[config.mk]
export PLATFORM = asap7
export DESIGN_NAME = status_flag_reg
export DESIGN_NICKNAME = d
export VERILOG_FILES = /design/src/rtl/status_flag_reg_pkg.sv /design/src/rtl/status_flag_reg_cond_eval.sv /design/src/rtl/status_flag_reg.sv
export SDC_FILE = /design/constraint.sdc
export NUM_CORES = 1
export LEC_CHECK = 0
export ABC_AREA = 1
export BUFFER_PORTS_ARGS = -buffer_cell BUFx2_ASAP7_75t_R
export CORE_MARGIN = 1.5
export CORE_UTILIZATION = 54
export CORNER = TC
export CTS_BUF_LIST = BUFx2_ASAP7_75t_R BUFx4_ASAP7_75t_R BUFx8_ASAP7_75t_R
export CTS_CLUSTER_SIZE = 10
export DETAILED_ROUTE_END_ITERATION = 10
export PLACE_DENSITY = 0.88
export SYNTH_ARGS = -nofsm -noshare
export SYNTH_HDL_FRONTEND = slang
export SYNTH_SLANG_ARGS = --single-unit
[constraint.sdc]
# times in ps, capacitances in fF
create_clock -name clk -period 471 [get_ports clk]
set_input_delay 94.2 -clock clk [delete_from_list [all_inputs] [get_ports clk]]
set_output_delay 94.2 -clock clk [all_outputs]
set_load 1 [all_outputs]
[src/rtl/status_flag_reg_pkg.sv]
// Shared encodings for the status-flag register: ALU opcodes, flag bit
// positions inside {N,Z,C,V}, and branch condition codes.
package status_flag_reg_pkg;

    typedef enum logic [2:0] {
        ALU_AND = 3'b000,
        ALU_OR  = 3'b001,
        ALU_ADD = 3'b010,
        ALU_SUB = 3'b011,
        ALU_XOR = 3'b100,
        ALU_NOT = 3'b101,
        ALU_SHL = 3'b110,
        ALU_SHR = 3'b111
    } aluop_e;

    localparam int FLAG_N = 3;
    localparam int FLAG_Z = 2;
    localparam int FLAG_C = 1;
    localparam int FLAG_V = 0;

    typedef enum logic [2:0] {
        COND_AL = 3'b000,
        COND_EQ = 3'b001,
        COND_NE = 3'b010,
        COND_CS = 3'b011,
        COND_CC = 3'b100,
        COND_MI = 3'b101,
        COND_VS = 3'b110,
        COND_LT = 3'b111
    } cond_e;

endpackage

[src/rtl/status_flag_reg_cond_eval.sv]
// Combinational branch-condition decode over the live {N,Z,C,V} flags.
module cond_eval
    import status_flag_reg_pkg::*;
(
    input  logic [3:0] flags,
    input  logic [2:0] cond,
    output logic       hit
);

    always_comb begin
        hit = 1'b0;
        case (cond_e'(cond))
            COND_AL: hit = 1'b1;
            COND_EQ: hit = flags[FLAG_Z];
            COND_NE: hit = ~flags[FLAG_Z];
            COND_CS: hit = flags[FLAG_C];
            COND_CC: hit = ~flags[FLAG_C];
            COND_MI: hit = flags[FLAG_N];
            COND_VS: hit = flags[FLAG_V];
            COND_LT: hit = flags[FLAG_N] ^ flags[FLAG_V];
            default: hit = 1'b0;
        endcase
    end

endmodule

[src/rtl/status_flag_reg.sv]
// Processor status-flag register: live N/Z/C/V, one-deep interrupt shadow,
// and a registered branch-condition evaluator.
module status_flag_reg
    import status_flag_reg_pkg::*;
#(
    parameter int WIDTH = 16
) (
    input  logic             clk,
    input  logic             rst_n,
    input  logic             flag_we,
    input  logic [2:0]       ALUop,
    input  logic             c_in,
    input  logic [WIDTH-1:0] result,
    input  logic             a_msb,
    input  logic             b_msb,
    input  logic             save,
    input  logic             restore,
    input  logic [2:0]       cond,
    input  logic             cond_req,
    output logic [3:0]       flags,
    output logic             shadow_valid,
    output logic             restore_err,
    output logic             cond_true,
    output logic             cond_valid
);

    logic [3:0] shadow;
    logic [3:0] alu_flags_p0;
    logic       cond_hit_p0;
    logic       do_restore;

    function automatic logic [3:0] next_alu_flags(
        input logic [3:0]       cur,
        input logic [2:0]       op,
        input logic [WIDTH-1:0] res,
        input logic             cin,
        input logic             am,
        input logic             bm
    );
        logic [3:0] f;
        logic       msb;
        f         = cur;
        msb       = res[WIDTH-1];
        f[FLAG_N] = msb;
        f[FLAG_Z] = (res == '0);
        case (aluop_e'(op))
            ALU_ADD: begin
                f[FLAG_C] = cin;
                f[FLAG_V] = (am == bm) && (msb != am);
            end
            ALU_SUB: begin
                f[FLAG_C] = cin;
                f[FLAG_V] = (am != bm) && (msb != am);
            end
            default: ;
        endcase
        return f;
    endfunction

    assign alu_flags_p0 = next_alu_flags(flags, ALUop, result, c_in, a_msb, b_msb);
    assign do_restore   = restore && shadow_valid;

    cond_eval u_cond_eval (
        .flags (flags),
        .cond  (cond),
        .hit   (cond_hit_p0)
    );

    // p0 -> registered state: restore outranks flag_we; save always sees old flags
    always_ff @(posedge clk or negedge rst_n) begin
        if (!rst_n) begin
            flags        <= 4'b0000;
            shadow       <= 4'b0000;
            shadow_valid <= 1'b0;
            restore_err  <= 1'b0;
            cond_true    <= 1'b0;
            cond_valid   <= 1'b0;
        end else begin
            if (do_restore) begin
                flags <= shadow;
            end else if (flag_we && !restore) begin
                flags <= alu_flags_p0;
            end

            if (save) begin
                shadow       <= flags;
                shadow_valid <= 1'b1;
            end else if (do_restore) begin
                shadow_valid <= 1'b0;
            end

            restore_err <= restore && !shadow_valid;
            cond_valid  <= cond_req;
            if (cond_req) begin
                cond_true <= cond_hit_p0;
            end
        end
    end

endmodule
==> results.py, run 1 <==
metrics = {
    "synth": {
        "ys_warn_count": 1,
        "ys_types": 20,
        "syn_area_um2": 11.7,
        "synth_comb_area_leader": "simple AND/OR/NAND/NOR gates",
        "synthFlopType": "DFFASRHQNx1",
        "synth.area.top_cells": "DFFASRHQNx1 (39%), NOR2x1 (15%), NAND2x1 (10%)",
        "synth.top_cell.area_share": 0.390,
        "synth_adder_area_share": 0,
        "yosys-top-cells-count": "NOR2x1 (20), NAND2x1 (14), DFFASRHQNx1 (12), INVx1 (10)",
        "synthArstFlopShare": 1.00,
        "synth_xor_area_frac": 0.0275,
        "yosys.area_share.simple": 0.305,
        "synth_compound_area_frac": 0.197,
        "synth_top_area_cell": "DFFASRHQNx1",
        "synth_area_per_cell_um2": 0.126,
        "syn_inst": 93,
        "ys_seq_area_frac": 0.390,
        "synth-seq-cells": 12,
        "yosysMostFrequentCell": "NOR2x1",
    },
    "routing": {
        "routed_wirelength_um": 255,
        "drtAntennaViolNets": 0,
        "drc": 0,
        "vias_per_cell": 5.30,
        "wl_m2_um": 71,
        "m4WireLength_um": 27,
        "drt_iter0_markers": 9,
        "wl_m3_um": 126,
        "num_vias": 933,
        "drt-wirelength-per-cell_um": 1.45,
        "dr.pass1.iters": 2,
        "topRoutingLayerUsed": "M5",
    },
    "worst_setup_path": {
        "cp-end-kind": "output pin",
        "startpoint_type": "register",
        "cp.arrival_ps": 161,
        "required_ps": 377,
        "worst-setup-path-type": "reg -> out",
        "cp_max_fo": 3,
    },
    "cells_and_area": {
        "drive_above_1_share": 0.375,
        "final_util": 0.807,
        "area_growth_pct": 37.1,
        "final_cell_area_um2": 16.0,
        "nets": 177,
        "n_fill_cell": 102,
        "final_cells": 176,
        "diodes": 0,
    },
    "die": {
        "dieArea_um2": 58.5,
        "io_pins": 39,
        "row_count": 16,
        "die_w_um": 7.65,
        "die_height_um": 7.65,
        "core_um2": 19.8,
        "initial_utilization": 0.589,
    },
    "status": {
        "status": "completed",
    },
    "timing": {
        "relSlewSlack": 0.814,
        "clock_skew_ps": 2.55,
        "setup_violations": 0,
        "finalMaxSlewViolations": 0,
        "fmax_mhz": 3910,
        "setup_tns_ps": 0,
        "worst_slack_ps": 215,
        "worst_slew_pin_slew_ps": 59.7,
        "layout_min_cycle_time_ps": 256,
        "period_share": 0.542,
        "finalHoldViolCount": 0,
        "rsz0062_at_grt": "false",
        "holdWs_ps": 50.9,
    },
    "placed_design": {
        "dp.cells": 173,
        "io_buffers": 38,
        "place.gp.congestion": 0.485,
        "dp_slack_ps": 241,
        "dp_hpwl_um": 233,
        "place_area_um2": 15.8,
    },
    "clock_network": {
        "path_clk_slew_ps": 22,
        "post_cts_resized": 0,
        "root_buffer": "BUFx2",
        "cts_tree": "done",
        "clock_path_buffers": 2,
        "cts_hold_buf": 0,
        "cts_setup_buffers": 0,
        "htreeDepth": 1,
        "clkLatencyLatePin_ps": 41,
        "clkSinkCount": 12,
        "cts_buffers": 3,
    },
    "grt": {
        "grt-ovfl-total": 0,
        "grt_first_pass_wirelength_um": 426,
        "grt_max_degree": 13,
        "track_usage": 0.0576,
        "grt_pass1_vias": 1028,
    },
    "power": {
        "finalPower_mw": 0.0758,
        "power.leakage_nw": 10.2,
        "vdd_drop_max_uv": 1920,
        "power_density_mw_per_mm2": 4740,
    },
    "min_path": {
        "hold_class": "in -> async",
    },
    "flow_run": {
        "maxCapViolCount": 0,
    },
}
registers in the layout, summed over array words and instances (netlist names):
register      cells
shadow_valid      1
cond_true         1
flags             4
shadow            4
restore_err       1
cond_valid        1
kinds of logic (layout without fill, tap and decap cells):
logic type | after synthesis | after routing
xor gates and xnor gates | 2 | 2
buffers and inverters | 17 | 57
other | 1 | 12
and+or+nand+nor | 40 | 40
DFF | 12 | 12
AOI/OAI and AO/OA | 21 | 21
worst paths after layout:
kind                         startpoint      endpoint  slack (ps)  cells past startpoint
setup / recovery           shadow_valid  shadow_valid         215                      2
hold / removal                    rst_n     cond_true          51                      1
setup reg to reg           shadow_valid      flags[1]         288                      4
hold reg to reg                flags[3]      flags[3]          59                      1
max in group asynchronous         rst_n     shadow[1]         402                      1
min in group clk               cond_req    cond_valid          57                      1
per-layer routing:
layer,GRT usage,vias to the layer above
M7,0,-
M6,0,0
M5,0.0373,0
M4,0.0296,30
M3,0.124,61
M2,0.0906,467
M1,-,375
critical path, stage by stage (launching register included):
cell         delay, ps
DFFASRHQNx1         83
INVx4               16
BUFx2               21
placed cells by master, fill, tap and decap left out, types with 2 or more instances in the layout:
cell type	instances
AOI21x1	7
OAI21x1	7
INVx2	4
AO21x1	6
TIEHIx1	12
OR2x2	2
BUFx2	41
NAND2x1	14
INVx1	10
DFFASRHQNx1	12
NOR2x1	20
where the power goes:
group | internal (mW) | leakage [nW] | switching (mW)
logic | 0.0125 | 8.04 | 0.0152
registers | 0.0285 | 1.99 | 0.00338
clock network | 0.00659 | 0.205 | 0.00953
total | 0.0476 | 10.2 | 0.0282
area by class of cell:
class                      count  area [um2]  share of cell area
multi-input combinational     63        6.18               0.386
clock buffer                   3       0.219              0.0137
tap                           32       0.933              0.0583
inverter                      16       0.831              0.0519
tie                           12       0.525              0.0328
timing repair buffer          38        2.77               0.173
sequential                    12        4.55               0.284
Note: power is estimated with default switching activity, not from simulation.
==> inputs of run 2 (changes only) <==
--- a/config.mk
+++ b/config.mk
@@ -8,12 +8,12 @@
 export ABC_AREA = 1
 export BUFFER_PORTS_ARGS = -buffer_cell BUFx2_ASAP7_75t_R
 export CORE_MARGIN = 1.5
-export CORE_UTILIZATION = 54
+export CORE_UTILIZATION = 45
 export CORNER = TC
 export CTS_BUF_LIST = BUFx2_ASAP7_75t_R BUFx4_ASAP7_75t_R BUFx8_ASAP7_75t_R
 export CTS_CLUSTER_SIZE = 10
 export DETAILED_ROUTE_END_ITERATION = 10
-export PLACE_DENSITY = 0.88
+export PLACE_DENSITY = 0.79
 export SYNTH_ARGS = -nofsm -noshare
 export SYNTH_HDL_FRONTEND = slang
 export SYNTH_SLANG_ARGS = --single-unit
==> constraint.sdc (replaced) <==
# times in ps, capacitances in fF
create_clock -name clk -period 210 [get_ports clk]
set_input_delay 42 -clock clk [delete_from_list [all_inputs] [get_ports clk]]
set_output_delay 42 -clock clk [all_outputs]
set_load 1 [all_outputs]
==> run 2 against run 1 <==
- final area up 1.2%
- flip-flop and latch count did not move
- routed wire length fell by 7.8%
- utilization shrank 15 points
- global-route usage is 1.1 points lower
- highest routed layer unchanged
==> results.py, run 2 (same netlist as run 1, synthesis figures left out) <==
metrics = {
    "worst_setup_path": {
        "cp-end-kind": "output pin",
        "rr_worst_depth": 4,
        "crit_slowest_cell": "DFFASRHQNx1",
        "crit_chain": "INVx4 > BUFx2",
        "worst-setup-path-type": "reg -> out",
        "timing.rr.end": "flags[1]",
        "cp_max_fo": 3,
        "slowest_delay_ps": 81,
        "cp.arrival_ps": 158,
        "ff2ff_setup_slack_ps": 31,
        "r2r-start": "shadow_valid",
        "required_ps": 168,
        "startpoint_type": "register",
    },
    "min_path": {
        "hold_end": "cond_valid",
        "min_delay_path_depth": 1,
        "hold_class": "in -> reg",
        "min_from": "cond_req",
    },
    "clock_network": {
        "clkSinkCount": 12,
        "cts_setup_buffers": 0,
        "cts_tree": "done",
        "clock_path_buffers": 2,
        "clkLatencyLatePin_ps": 39,
        "cts_buffers": 3,
        "path_clk_slew_ps": 21,
        "root_buffer": "BUFx2",
        "htreeDepth": 1,
    },
    "power": {
        "vdd_drop_max_uv": 4880,
        "clkPwrFrac": 0.204,
        "p_sw_frac": 0.363,
        "power_density_mw_per_mm2": 10400,
        "seqPwrFrac": 0.425,
        "p_switching_mw": 0.0611,
        "p_int_mw": 0.107,
        "power.leakage_nw": 10.3,
        "power_frac_comb": 0.371,
    },
    "routing": {
        "drc": 0,
        "num_vias": 916,
        "routed_wirelength_um": 235,
        "drtAntennaViolNets": 0,
        "vias_per_cell": 5.06,
        "dr.pass1.iters": 2,
        "drt-wirelength-per-cell_um": 1.30,
        "drt_iter0_markers": 10,
    },
    "timing": {
        "finalHoldViolCount": 0,
        "clock_skew_ps": 1.59,
        "layout_min_cycle_time_ps": 200,
        "setup_tns_ps": 0,
        "period_share": 0.952,
        "rsz0062_at_grt": "false",
        "finalMaxSlewViolations": 0,
        "worst_slack_ps": 10.0,
        "relSlewSlack": 0.818,
        "setup_violations": 0,
        "fmax_mhz": 5000,
        "holdWs_ps": 6.23,
        "worst_slew_pin_slew_ps": 58.4,
    },
    "grt": {
        "grt_max_degree": 13,
        "grt_pass1_vias": 928,
        "grt-ovfl-total": 0,
        "grt_first_pass_wirelength_um": 399,
        "track_usage": 0.0466,
    },
    "cells_and_area": {
        "area_growth_pct": 38.7,
        "largest_registers": "flags x4, shadow x4",
        "final_util": 0.657,
        "nets": 178,
        "drive_above_1_share": 0.379,
        "diodes": 0,
        "n_fill_cell": 153,
        "final_common_cell": "BUFx2",
        "mostFrequentLayoutCells": "BUFx2 (42), NOR2x1 (20), NAND2x1 (14), DFFASRHQNx1 (12), TIEHIx1 (12)",
    },
    "placed_design": {
        "place.gp.congestion": 0.479,
        "dp_slack_ps": 27.0,
        "dp_hpwl_um": 220,
        "io_buffers": 38,
    },
    "flow_run": {
        "maxCapViolCount": 0,
    },
    "die": {
        "row_count": 18,
        "core_um2": 24.7,
        "dieArea_um2": 65.5,
        "io_pins": 39,
        "die_height_um": 8.09,
        "initial_utilization": 0.473,
        "die_w_um": 8.09,
    },
    "status": {
        "status": "completed",
    },
}
-- run 2: worst max path at each step --
stage | cells past startpoint | slack [ps] | endpoint | from
detailed placement | 4 | 27 | flags[1] | shadow_valid
global placement | 4 | 31 | flags[1] | shadow_valid
floorplan | 4 | 34 | flags[1] | shadow_valid
CTS | 2 | 8 | shadow_valid | shadow_valid
global route | 2 | 3 | shadow_valid | shadow_valid
finish | 2 | 10 | shadow_valid | shadow_valid
-- run 2: metal layers --
| layer | wire length [um] | share of wire | vias to the layer above | GRT usage |
|---|---|---|---|---|
| M7 | 0 | 0 | - | 0 |
| M5 | 22 | 0.094 | 0 | 0.0344 |
| M2 | 77 | 0.33 | 458 | 0.0840 |
| M1 | - | - | 377 | - |
| M6 | 0 | 0 | 0 | 0 |
| M4 | 36 | 0.15 | 17 | 0.0295 |
| M3 | 98 | 0.42 | 64 | 0.0839 |
-- run 2: power groups by stage --
| stage | registers, mW | logic [mW] | clock network [mW] |
|---|---|---|---|
| floorplan | 0.0721 | 0.0402 | 0 |
| global placement | 0.0729 | 0.0615 | 0 |
| detailed placement | 0.0731 | 0.0626 | 0 |
| CTS | 0.0717 | 0.0631 | 0.0353 |
| global route | 0.0722 | 0.0661 | 0.0381 |
| finish | 0.0715 | 0.0624 | 0.0344 |
-- run 2: final cells by class --
class | count | area [um2] | area share
inverters | 16 | 0.831 | 0.0513
tie cells | 12 | 0.525 | 0.0324
repair buffers | 39 | 2.84 | 0.176
multi-input cells | 63 | 6.18 | 0.382
flip-flops and latches | 12 | 4.55 | 0.281
well taps | 36 | 1.05 | 0.0648
clock buffers | 3 | 0.219 | 0.0135
-- run 2: metrics by stage --
stage,cell area [um2],cells,power (mW)
finish,16.2,181,0.168
global route,16.2,181,0.176
CTS,16.2,181,0.170
detailed placement,15.9,177,0.136
global placement,15.9,177,0.134
floorplan,12.2,104,0.112
-- run 2: what timing repair did --
action / in CTS / in global routing
endpoints found under the hold margin: 1 / 0
resized for setup: 0 / 0
hold buffers: 1 / 0
-- run 2: critical path, delay by kind of cell, from the launching register on --
family                 cells  cell delay, ps
DFF                        1              81
buffers and inverters      2              37
==> inputs of run 3 (changes only) <==
--- a/config.mk
+++ b/config.mk
@@ -7,6 +7,7 @@
 export LEC_CHECK = 0
 export ABC_AREA = 1
 export BUFFER_PORTS_ARGS = -buffer_cell BUFx2_ASAP7_75t_R
+export CAP_MARGIN = 15
 export CORE_MARGIN = 1.5
 export CORE_UTILIZATION = 45
 export CORNER = TC
==> constraint.sdc (replaced) <==
# times in ps, capacitances in fF
create_clock -name clk -period 179 [get_ports clk]
set_input_delay 35.8 -clock clk [delete_from_list [all_inputs] [get_ports clk]]
set_output_delay 35.8 -clock clk [all_outputs]
set_load 1 [all_outputs]
==> run 3 against run 2 <==
- the flow now finishes with violations (setup timing)
- worst setup slack worse by 21 ps
- sequential power up 17%
- critical path depth unchanged
- worst hold slack better by 2.0 ps
- clock power up 22%
- critical endpoint unchanged
- highest routed layer unchanged
==> results.py, run 3 (same netlist as run 1, synthesis figures left out) <==
metrics = {
    "min_path": {
        "hold_class": "in -> async",
    },
    "die": {
        "io_pins": 39,
        "dieArea_um2": 65.5,
        "die_height_um": 8.09,
        "die_w_um": 8.09,
        "initial_utilization": 0.473,
        "core_um2": 24.7,
        "row_count": 18,
    },
    "routing": {
        "vias_per_cell": 4.84,
        "drtAntennaViolNets": 0,
        "drc": 0,
        "routed_wirelength_um": 255,
        "dr.pass1.iters": 2,
        "drt_iter0_markers": 17,
        "num_vias": 920,
        "drt-wirelength-per-cell_um": 1.34,
    },
    "worst_setup_path": {
        "cp-end-kind": "output pin",
        "slowest_delay_ps": 82,
        "required_ps": 143,
        "worst-setup-path-type": "reg -> out",
        "cp.arrival_ps": 155,
        "startpoint_type": "register",
        "crit_slowest_cell": "DFFASRHQNx1",
        "crit_chain": "INVx4 > BUFx6f",
        "cp_max_fo": 3,
    },
    "timing": {
        "fmax_mhz": 5250,
        "relSlewSlack": 0.818,
        "rsz0062_at_grt": "true",
        "worst_slew_pin_slew_ps": 58.3,
        "layout_min_cycle_time_ps": 190,
        "setup_violations": 5,
        "finalMaxSlewViolations": 0,
        "finalHoldViolCount": 0,
        "worst_slack_ps": -11.4,
        "setup_tns_ps": -24.5,
        "clock_skew_ps": 1.48,
        "period_share": 1.06,
    },
    "cells_and_area": {
        "diodes": 0,
        "drive_above_1_share": 0.429,
        "mostFrequentLayoutCells": "BUFx2 (38), NOR2x1 (20)",
        "largest_registers": "flags x4, shadow x4",
        "area_growth_pct": 47.4,
        "nets": 187,
        "final_cells": 190,
        "final_common_cell": "BUFx2",
    },
    "clock_network": {
        "clkSinkCount": 12,
        "cts_tree": "done",
        "clkLatencyLatePin_ps": 39,
        "root_buffer": "BUFx2",
        "cts_buffers": 3,
        "clock_path_buffers": 2,
        "htreeDepth": 1,
        "path_clk_slew_ps": 22,
    },
    "status": {
        "status": "finished with violations",
        "violations": "setup timing",
    },
    "power": {
        "finalPower_mw": 0.215,
        "power.leakage_nw": 11.9,
        "vdd_drop_max_uv": 4890,
        "power_density_mw_per_mm2": 12500,
    },
    "placed_design": {
        "dp_hpwl_um": 223,
        "dp.cells": 177,
        "place.gp.congestion": 0.475,
        "io_buffers": 38,
    },
    "grt": {
        "m3_usage": 0.0885,
        "grt_pass1_vias": 980,
        "globalRoutem2Util": 0.0955,
        "grt-ovfl-total": 0,
        "grt_first_pass_wirelength_um": 424,
        "track_usage": 0.0498,
        "grt_max_degree": 13,
        "m4_usage": 0.0240,
        "busiest_layer": "M2",
    },
    "flow_run": {
        "maxCapViolCount": 0,
    },
}
==> run 3: cell types whose count changed in the layout (fill, tap and decap cells not counted), sizes merged <==
| cell | before | now |
|---|---|---|
| BUF | 42 | 51 |
==> run 3: cell type report <==
cell class / instances / area [um2]
Clock buffer: 3 / 0.219
Fill cell: 150 / 7.45
Inverter: 16 / 0.831
Multi-Input combinational cell: 63 / 6.30
Sequential cell: 12 / 4.55
Tap cell: 36 / 1.05
Tie cell: 12 / 0.525
Timing Repair Buffer: 48 / 3.75
==> run 3: critical path: cells and delay by family (launching register included) <==
family / cells / cell delay [ps]
DFF: 1 / 82
buffers and inverters: 2 / 33
==> run 3: per-layer routing <==
layer / wire [um] / share of wire
M2: 86 / 0.34
M3: 105 / 0.41
M4: 35 / 0.14
M5: 28 / 0.11
M6: 0 / 0
M7: 0 / 0
==> run 3: final timing paths <==
kind,startpoint,to,slack (ps),depth (start not counted)
setup / recovery,shadow_valid,shadow_valid,-11,2
hold / removal,rst_n,cond_true,8,2
setup reg to reg,shadow_valid,flags[0],-5,6
hold reg to reg,cond_true,cond_true,67,3
max in group asynchronous,rst_n,shadow[2],151,2
min in group clk,cond_req,cond_valid,16,2
==> run 3: through the flow <==
step,util,instance area [um2],hold slack [ps],worst slack (ps)
floorplan,-,12.2,14.6,2.73
global placement,0.645,15.9,41.5,0.128
detailed placement,0.645,15.9,42.1,-4.68
CTS,0.687,16.9,9.65,-12.1
global route,0.698,17.2,8.83,-18.0
finish,0.698,17.2,8.21,-11.4
==> run 3: repair_timing <==
| item | in CTS | in global routing |
|---|---|---|
| hold endpoints to repair | 13 | 0 |
| setup buffers | 6 | 2 |
| gates resized for setup | 4 | 4 |
| endpoints found under the setup margin | 6 | 10 |
| hold buffers | 2 | 0 |
==> run 3: where the power goes <==
group	total (mW)	switching, mW	internal (mW)	leakage [nW]
Combinational	0.0901	0.0446	0.0455	9.66
Clock	0.0418	0.0245	0.0173	0.205
Sequential	0.0835	0.00845	0.0750	1.99
